<file path="config.mk">
export PLATFORM = asap7
export DESIGN_NAME = uart_bus_master
export DESIGN_NICKNAME = d
export VERILOG_FILES = /design/src/rtl/uart_bus_master.sv
export SDC_FILE = /design/constraint.sdc
export NUM_CORES = 1
export LEC_CHECK = 0
export BUFFER_PORTS_ARGS = -buffer_cell BUFx4_ASAP7_75t_R
export CORE_MARGIN = 1
export CORE_UTILIZATION = 50
export CORNER = BC
export DETAILED_ROUTE_END_ITERATION = 8
export PLACE_DENSITY = 0.75
export SLEW_MARGIN = 30
export SYNTH_ARGS = -nofsm -noshare
export SYNTH_HDL_FRONTEND = slang
export SYNTH_SLANG_ARGS = --single-unit
</file>
<file path="constraint.sdc">
# times in ps, capacitances in fF
create_clock -name clk -period 620 [get_ports clk]
set_clock_uncertainty 10 [all_clocks]
set_input_delay 62 -clock clk [delete_from_list [all_inputs] [get_ports clk]]
set_output_delay 62 -clock clk [all_outputs]
set_load 1 [all_outputs]
</file>
<file path="src/rtl/uart_bus_master.sv">
// UART-driven bus master: decodes command/address/data byte frames from a UART
// receiver, runs one bus access, and returns a status byte plus any read data.
module uart_bus_master #(
  parameter logic [15:0] IDLE_TO = 16'd50000,
  parameter logic [7:0]  BUS_TO  = 8'd255
) (
  input  logic        clk,
  input  logic        rstn,
  input  logic        rx_valid,
  input  logic [7:0]  rx_data,
  output logic        tx_valid,
  output logic [7:0]  tx_data,
  input  logic        tx_ready,
  output logic [31:0] addr,
  output logic        w_rb,
  output logic [1:0]  acc,
  output logic [31:0] wdata,
  output logic        req,
  input  logic [31:0] rdata,
  input  logic        resp,
  input  logic        fault,
  output logic        busy
);

  typedef enum logic [2:0] {IDLE, ADDR, DATA, BUS, STAT, RDAT} state_t;

  state_t      r_state, w_next;
  logic        r_wr, r_req;
  logic [1:0]  r_size, r_idx;
  logic [31:0] r_addr, r_wdata, r_rdat;
  logic [7:0]  r_bcnt, r_status;
  logic [15:0] r_gap;
  logic [1:0]  w_last;
  logic        w_gap_to, w_bus_done;

  // Index of the final byte of an N-byte field: 1B->0, 2B->1, 4B->3.
  assign w_last     = {r_size[1], |r_size};
  assign w_gap_to   = !rx_valid && (r_gap == IDLE_TO - 16'd1);
  assign w_bus_done = r_req && (fault || resp || (r_bcnt == BUS_TO));

  assign addr  = r_addr;
  assign w_rb  = r_wr;
  assign acc   = r_size;
  assign wdata = r_wdata;
  assign req   = r_req;

  always_ff @(posedge clk or negedge rstn) begin
    if (!rstn) r_state <= IDLE;
    else       r_state <= w_next;
  end

  always_comb begin
    w_next   = r_state;
    tx_valid = 1'b0;
    tx_data  = 8'h00;
    busy     = (r_state != IDLE);
    case (r_state)
      IDLE: if (rx_valid) w_next = (rx_data[1:0] == 2'd3) ? STAT : ADDR;
      ADDR: begin
        if (rx_valid && r_idx == 2'd3) w_next = r_wr ? DATA : BUS;
        else if (w_gap_to)             w_next = IDLE;
      end
      DATA: begin
        if (rx_valid && r_idx == w_last) w_next = BUS;
        else if (w_gap_to)               w_next = IDLE;
      end
      BUS: if (w_bus_done) w_next = STAT;
      STAT: begin
        tx_valid = 1'b1;
        tx_data  = r_status;
        if (tx_ready) w_next = (!r_wr && r_status == 8'h00) ? RDAT : IDLE;
      end
      RDAT: begin
        tx_valid = 1'b1;
        tx_data  = r_rdat[{r_idx, 3'b000} +: 8];
        if (tx_ready && r_idx == w_last) w_next = IDLE;
      end
      default: w_next = IDLE;
    endcase
  end

  always_ff @(posedge clk or negedge rstn) begin
    if (!rstn) begin
      r_wr     <= 1'b0;
      r_size   <= 2'd0;
      r_idx    <= 2'd0;
      r_addr   <= 32'd0;
      r_wdata  <= 32'd0;
      r_rdat   <= 32'd0;
      r_req    <= 1'b0;
      r_bcnt   <= 8'd0;
      r_status <= 8'd0;
      r_gap    <= 16'd0;
    end else begin
      case (r_state)
        IDLE: if (rx_valid) begin
          r_wr    <= rx_data[7];
          r_size  <= rx_data[1:0];
          r_idx   <= 2'd0;
          r_gap   <= 16'd0;
          r_wdata <= 32'd0;
          if (rx_data[1:0] == 2'd3) r_status <= 8'hFE;
        end
        ADDR: begin
          if (rx_valid) begin
            r_addr[{r_idx, 3'b000} +: 8] <= rx_data;
            r_gap <= 16'd0;
            r_idx <= r_idx + 2'd1;
            // Reads launch straight from the last address byte.
            if (r_idx == 2'd3 && !r_wr) begin
              r_req  <= 1'b1;
              r_bcnt <= 8'd1;
            end
          end else begin
            r_gap <= r_gap + 16'd1;
          end
        end
        DATA: begin
          if (rx_valid) begin
            r_wdata[{r_idx, 3'b000} +: 8] <= rx_data;
            r_gap <= 16'd0;
            r_idx <= r_idx + 2'd1;
            if (r_idx == w_last) begin
              r_req  <= 1'b1;
              r_bcnt <= 8'd1;
            end
          end else begin
            r_gap <= r_gap + 16'd1;
          end
        end
        BUS: if (r_req) begin
          // Fault outranks resp when both arrive together.
          if (fault) begin
            r_req    <= 1'b0;
            r_status <= 8'hFF;
          end else if (resp) begin
            r_req    <= 1'b0;
            r_status <= 8'h00;
            if (!r_wr) begin
              case (r_size)
                2'd0:    r_rdat <= {24'd0, rdata[7:0]};
                2'd1:    r_rdat <= {16'd0, rdata[15:0]};
                default: r_rdat <= rdata;
              endcase
            end
          end else if (r_bcnt == BUS_TO) begin
            r_req    <= 1'b0;
            r_status <= 8'hFD;
          end else begin
            r_bcnt <= r_bcnt + 8'd1;
          end
        end
        STAT: if (tx_ready) r_idx <= 2'd0;
        RDAT: if (tx_ready) r_idx <= r_idx + 2'd1;
        default: ;
      endcase
    end
  end

endmodule

</file>
==> impl_results.md, run 1 <==
* ANT cells at 0
* Starting Density at between 50% and 60%
* Drt first-iter violations at 222
* Vias per Instance at around 6.7
* Routed Antenna Nets at 0
* RSZ-0062 raised after global routing: false
* Fin nets at 1,009
* Result of the run: finished, violations left
* TritonCTS clock tree: done
* Reg clk slew, reported paths at 12 ps
* Failing checks: hold timing
* Worst Setup SP: r_idx[1]$_DFFE_PN0P_
* DRC Markers at 0
* Final Non-Filler Cells at approximately 1,100
* Fmax at roughly 2700 MHz
* CP Class: reg2out
* First-pass GRT wire length at approximately 3.3 mm
* Chip width at 16.2 um
* WP data arrival at roughly 300 ps
* Routed WL at slightly above 2 mm
* Fin area at ~120 um2
* Slew Limit Fails at 0
* Largest net degree at the start of global routing at 74
* Max cap viols at 0
* Total vias in the final route at 7,261
* CTS Hold Bufs at 0
* Routed WL per cell at around 1.9 um
* Peak VDD IR at ~0.0037 V
* Final hold viol count at 2
* Number of global-route vias before repair at approximately 6,500
* Slowest CP cell: DFFASRHQNx1
* DP Area at between 100 and 150 um2
* Row Count at 52
* Root buffer cell: BUFx4
* Sequential share of the synthesized area at about half
* Core area at ~200 um2
* Buffers on Ports at ~120
* Power density over cell area at 10,900 nW/um2
* Cells after synthesis at ~730
* Worst Max-Slew Pin Slew at 178 ps
* R2R Path Start: r_state[0]$_DFFE_PN0P_
* Req. time, crit path at approximately 550 ps
* Proportion of layout cells with a drive suffix above 1 at 27.0%
* CTS sink cnt at 132
* Total track usage at just under 10%
* Placed cell count at around 1,000
* Hpwl dp at around 1.5 mm
* Yosys reg bits at around 130
* Critical Path Max Stage Delay at 76 ps
* Cell mode on critical path: OA211x2
* Final setup fails at 0
* Ports at between 100 and 150
* Setup repair bufs after CTS at 0
* Fin Hold WS at -2.12 ps
* Clock buffer depth at 2
* Cell Chain, Critical Path: INVx1 -> OA211x2 -> OR3x1 -> OA211x2 -> BUFx4
* Rel. slew slack at between 40% and 50%
* Final period util at 59.4%
* Hold WC Path Type: in2async
* Post-Syn Area at about 100 um2
* CP endpoint kind: output pin
* Global placer's final weighted congestion at about 0.57
* Synth warn at 1
* Leak at 0.0625 uW
* Post_cts resized at 0
* Overflow after GRT at 0
* Yosys cell types at 37
* Synthesized area per cell at 0.138 um2
* Setup Total Neg Slack at 0 ps
* Layout overhead on the synthesized area at 23.4%
* Worst skew pair latency at around 64 ps
* Critical-path maximum fanout at 15
* Die Y at between 15 and 20 um
* Drt pass-1 iters at 4
* Nature of the critical path startpoint: flip-flop
* Htree depth at 4
* Min Clock Period, post-route at 368 ps
* Die area at approximately 260 um2
* Cts bufs inserted at 17
critical path: cells and delay by family (launching register included):
family | cells | cell delay [ps]
buf+inv | 2 | 62
compound gates | 2 | 72
flops | 1 | 76
simple gates | 1 | 20
layer usage:
metal | vias to the layer above | track usage [%] | wire length [um]
M2 | 3961 | 24.4 | 769
M7 | - | 0 | 0
M1 | 2730 | - | -
M3 | 499 | 17.7 | 951
M6 | 0 | 0 | 0
M4 | 71 | 3.17 | 256
M5 | 0 | 2.48 | 64
Yosys cell counts:
| library cell | instances | area (um2) |
|---|---|---|
| AND2x4 | 1 | 0.146 |
| BUFx4f | 2 | 0.233 |
| AOI22x1 | 3 | 0.437 |
| OA21x2 | 29 | 2.96 |
| NOR2x1 | 69 | 6.04 |
| AOI21x1 | 3 | 0.350 |
| AND5x2 | 2 | 0.583 |
| OAI22x1 | 1 | 0.146 |
| AND3x1 | 51 | 4.46 |
| OR3x1 | 23 | 2.01 |
| BUFx6f | 3 | 0.437 |
| AO21x1 | 94 | 8.22 |
| OA211x2 | 12 | 1.40 |
| NOR2x2 | 1 | 0.146 |
| XNOR2x2 | 1 | 0.160 |
| AO31x2 | 1 | 0.233 |
| NAND2x1 | 38 | 3.32 |
| OR5x1 | 1 | 0.117 |
| AND2x2 | 31 | 2.71 |
| AND5x1 | 4 | 0.467 |
| OAI21x1 | 11 | 1.28 |
| XOR2x2 | 2 | 0.321 |
| OR2x2 | 4 | 0.350 |
| AO221x1 | 1 | 0.146 |
| DFFASRHQNx1 | 132 | 50.0 |
| OA31x2 | 1 | 0.219 |
| AO33x2 | 1 | 0.146 |
| BUFx2 | 17 | 1.24 |
| INVx2 | 2 | 0.117 |
| XNOR2x1 | 1 | 0.175 |
| TIEHIx1 | 1 | 0.0437 |
| AO32x1 | 10 | 1.17 |
| BUFx3 | 18 | 1.57 |
| OR4x1 | 13 | 1.33 |
| INVx1 | 119 | 5.21 |
| AO21x2 | 18 | 1.84 |
| AND4x1 | 6 | 0.612 |
sequential cells by signal (all words and copies together) (netlist names):
signal    cells
r_status      3
acc           2
r_rdat       32
wdata        32
req           1
addr         32
r_bcnt        8
r_gap        16
w_rb          1
r_state       3
r_idx         2
report_power, final:
group          internal (uW)  switching (uW)  total, uW
logic                    308             266        574
registers                363            84.8        447
clock network            184             148        332
total                    855             499       1350
path summary, 6_finish.rpt:
check / slack [ps] / to / cells past startpoint
setup / recovery: 252 / tx_data[1] / 5
max in group asynchronous: 482 / r_gap[8]$_DFFE_PN0P_ / 2
min in group clk: 7 / r_rdat[5]$_DFFE_PN0P_ / 2
setup reg to reg: 262 / r_rdat[9]$_DFFE_PN0P_ / 5
hold reg to reg: 31 / r_bcnt[6]$_DFFE_PN0P_ / 1
hold / removal: -2 / addr[19]$_DFFE_PN0P_ / 1
cell usage in the layout (no fill, tap or decap), types with 3 or more instances in the layout:
cell,Yosys,routed
AO21x2,18,18
INVx5,0,7
NAND2x1,38,38
INVx3,0,5
DFFASRHQNx1,132,132
AOI22x1,3,3
AND5x1,4,4
AO21x1,94,94
OR4x1,13,13
AOI21x1,3,3
AO32x1,10,10
AND2x2,31,31
OA211x2,12,12
TIEHIx1,1,132
OR2x2,4,4
BUFx4,0,124
AND3x1,51,51
INVx1,119,119
BUFx10,0,18
AND4x1,6,6
OA21x2,29,29
NOR2x1,69,69
OR3x1,23,23
OAI21x1,11,11
per-stage QoR:
stage,utilization [%],setup WS (ps),power [uW]
after floorplan,-,366,861
after global placement,59.8,282,1020
after detailed placement,60.0,277,1030
after CTS,62.6,255,1360
after global routing,62.6,243,1400
final,62.6,252,1350
final cells by class:
type,instances,area [um2]
Sequential cell,132,50.0
Tap cell,104,3.03
Tie cell,132,5.77
Multi-Input combinational cell,433,41.5
Clock inverter,13,1.40
Inverter,121,5.32
Timing Repair Buffer,126,13.0
Fill cell,1069,74.0
Clock buffer,19,3.78
kinds of logic (layout without fill, tap and decap cells):
logic type / count (synthesis) / in the layout / share of synthesized area [%]
other: 1 / 132 / 0.0436
xor gates and xnor gates: 4 / 4 / 0.654
DFF: 132 / 132 / 49.8
AOI/OAI and AO/OA: 185 / 185 / 18.5
and+or+nand+nor: 244 / 244 / 22.2
buffers and inverters: 161 / 279 / 8.77
(Power assumes the default switching activity.)
==> run 2: changes to the inputs <==
--- a/config.mk
+++ b/config.mk
@@ -5,12 +5,13 @@
 export SDC_FILE = /design/constraint.sdc
 export NUM_CORES = 1
 export LEC_CHECK = 0
+export ABC_AREA = 1
 export BUFFER_PORTS_ARGS = -buffer_cell BUFx4_ASAP7_75t_R
 export CORE_MARGIN = 1
 export CORE_UTILIZATION = 50
 export CORNER = BC
 export DETAILED_ROUTE_END_ITERATION = 8
-export PLACE_DENSITY = 0.75
+export PLACE_DENSITY = 0.77
 export SLEW_MARGIN = 30
 export SYNTH_ARGS = -nofsm -noshare
 export SYNTH_HDL_FRONTEND = slang
==> constraint.sdc (replaced) <==
# times in ps, capacitances in fF
create_clock -name clk -period 310 [get_ports clk]
set_clock_uncertainty 10 [all_clocks]
set_input_delay 31 -clock clk [delete_from_list [all_inputs] [get_ports clk]]
set_output_delay 31 -clock clk [all_outputs]
set_load 1 [all_outputs]
==> run 2 against run 1 <==
Against the previous run: the flow now finishes without violations; sequential power increased by 120%; worst setup slack worse by 240 ps; global-route usage increased by 0.27 points; die area increased by 7.3%; core utilization increased by 2.6 points; routed wire length grew 10%; combinational power grew to 2.6 times the previous value; non-clock buffer count rose by 87; register-to-register slack got worse by 220 ps; clock power rose by 110%; cell count up 13%; via count up 8.2%; largest cell class unchanged.
==> impl_results.md, run 2 <==
* DRC Markers at 0
* RSZ-0062 raised after global routing: false
* Layout overhead on the synthesized area at 28.4%
* Htree depth at 4
* Ports at between 100 and 150
* Root buffer cell: BUFx4
* Leak at around 0.073 uW
* Fmax at roughly 3300 MHz
* PnR worst setup slack at 8.44 ps
* Worst skew pair latency at 64 ps
* Worst slack, placed at around 56 ps
* Cells after synthesis at between 700 and 800
* Setup Total Neg Slack at 0 ps
* Most numerous cell in the Yosys netlist: DFFASRHQNx1
* Post-Syn Area at 109 um2
* Die area at ~280 um2
* Starting Density at between 50% and 60%
* Max cap viols at 0
* Setup repair bufs after CTS at 0
* Final period util at between 90% and 100%
* Chip width at approximately 17 um
* Hold WC Path Type: in2reg
* Fill cells at 1,090
* Worst Max-Slew Pin Slew at 153 ps
* Global placer's final weighted congestion at approximately 0.55
* Min Clock Period, post-route at between 300 and 400 ps
* Proportion of layout cells with a drive suffix above 1 at a little over a third
* WP data arrival at ~260 ps
* Clock buffer depth at 2
* Finished Core Util at 65.2%
* Total vias in the final route at roughly 7,900
* Routed Antenna Nets at 0
* Cts bufs inserted at 17
* Asr flop ratio synth at 100%
* Synthesized area per cell at 0.143 um2
* TritonCTS clock tree: done
* Drt first-iter violations at approximately 180
* Buffers on Ports at around 120
* Fin nets at roughly 1,100
* CTS sink cnt at ~130
* Multi-input combinational cell area at 49.3 um2
* Core area at ~210 um2
* Yosys reg bits at around 130
* Slew Limit Fails at 0
* Total track usage at slightly below 10%
* Overflow after GRT at 0
* Fin Hold WS at slightly above 2 ps
* First-pass GRT wire length at ~3.6 mm
* Synth warn at 1
* Routed WL at about 2.3 mm
* Primary FF master, synth: DFFASRHQNx1
* Top post-synthesis cells by area: DFFASRHQNx1, NOR2x1, AO21x1, INVx1, AND3x1
* Largest net degree at the start of global routing at 65
* Sequential share of the synthesized area at 46.0%
* Top cells by count, synth: DFFASRHQNx1, INVx1, NOR2x1, AO21x1
* Die Y at 16.8 um
* Final Non-Filler Cells at between 1,000 and 1,500
* Hpwl dp at approximately 1.6 mm
* Placed cell count at 1,108
* Rel. slew slack at 52.0%
* Yosys cell types at 39
* Final hold viol count at 0
* Power density over cell area at around 23,000 nW/um2
* Req. time, crit path at between 200 and 300 ps
* Drt pass-1 iters at 3
* CP endpoint kind: output pin
* Peak VDD IR at 0.00740 V
* Row Count at 54
* ANT cells at 0
* Number of global-route vias before repair at around 7,000
* Top cell type by total area after synthesis: DFFASRHQNx1
* Top-area cell type share of the netlist area at 46.0%
* Critical-path maximum fanout at 11
* FF+latch area at about 50 um2
* Nature of the critical path startpoint: flip-flop
* CP Class: reg2out
* Vias per Instance at 6.43
* Most frequent cells in the layout: DFFASRHQNx1, TIEHIx1, BUFx4
* Result of the run: complete, no violations
* Reg clk slew, reported paths at between 10 and 15 ps
* Routed WL per cell at ~1.8 um
* Final setup fails at 0
run 2: cell count changes in the layout (fill, tap and decap cells not counted), moves of 13 or more:
cell / previous run / this run
BUFx2: 0 / 82
AO21x1: 94 / 67
NOR2x1: 69 / 94
OA21x2: 29 / 5
OR3x1: 23 / 0
AOI21x1: 3 / 21
NOR2x2: 1 / 18
OA22x2: 0 / 16
OAI21x1: 11 / 26
AO21x2: 18 / 32
NAND2x2: 0 / 13
run 2: through the flow:
| step | total power (uW) | instance area, um2 |
|---|---|---|
| after floorplan | 2130 | 115 |
| after global placement | 2440 | 128 |
| after detailed placement | 2450 | 128 |
| after CTS | 3170 | 139 |
| after global routing | 3280 | 140 |
| final | 3170 | 140 |
run 2: worst paths after layout:
kind                                          end                   start  cells past startpoint  slack (ps)
max                                    tx_data[1]    r_idx[0]$_DFFE_PN0P_                      5           8
min                        r_rdat[24]$_DFFE_PN0P_               rdata[24]                      4           2
max reg2reg                r_rdat[20]$_DFFE_PN0P_  r_state[2]$_DFFE_PN0P_                      7          44
min reg2reg                 r_gap[13]$_DFFE_PN0P_   r_gap[13]$_DFFE_PN0P_                      1          36
max in group asynchronous    addr[14]$_DFFE_PN0P_                    rstn                      5         209
min in group asynchronous   wdata[22]$_DFFE_PN0P_                    rstn                      4           3
run 2: final cells by class:
cell class | count | share of cell area, %
inverters | 136 | 4.58
tie cells | 132 | 4.13
repair buffers | 213 | 13.8
clock buffers | 21 | 3.04
multi-input cells | 469 | 35.3
clock inverters | 11 | 1.03
well taps | 108 | 2.25
flip-flops and latches | 132 | 35.8
run 2: worst max-delay path, cell delays in order (launching register included):
cell	delay (ps)
DFFASRHQNx1	68
NAND2x1	54
OA22x2	29
AO21x1	16
OAI21x1	10
BUFx4	20
run 2: timing repair:
action / in CTS / in global routing
resized for setup: 0 / 0
hold buffers: 68 / 14
endpoints found under the hold margin: 124 / 14
run 2: where the power goes:
part,internal (uW),switching [uW],leakage (uW)
Combinational,710,759,0.0528
Sequential,840,158,0.0148
Clock,407,293,0.00484
Total,1960,1210,0.0725
run 2: layer usage:
| layer | wire length [um] | GRT usage (%) | up-vias |
|---|---|---|---|
| M2 | 839 | 23.9 | 4307 |
| M5 | 53 | 2.33 | 0 |
| M1 | - | - | 2990 |
| M3 | 1110 | 19.7 | 492 |
| M7 | 0 | 0 | - |
| M4 | 246 | 2.66 | 68 |
| M6 | 0 | 0 | 0 |
run 2: logic make-up after synthesis:
| family | synth area share, % |
|---|---|
| and+or+nand+nor | 26.6 |
| xor gates and xnor gates | 0.295 |
| buffers and inverters | 8.64 |
| DFF | 46.0 |
| AOI/OAI and AO/OA | 18.5 |
| other | 0.0402 |
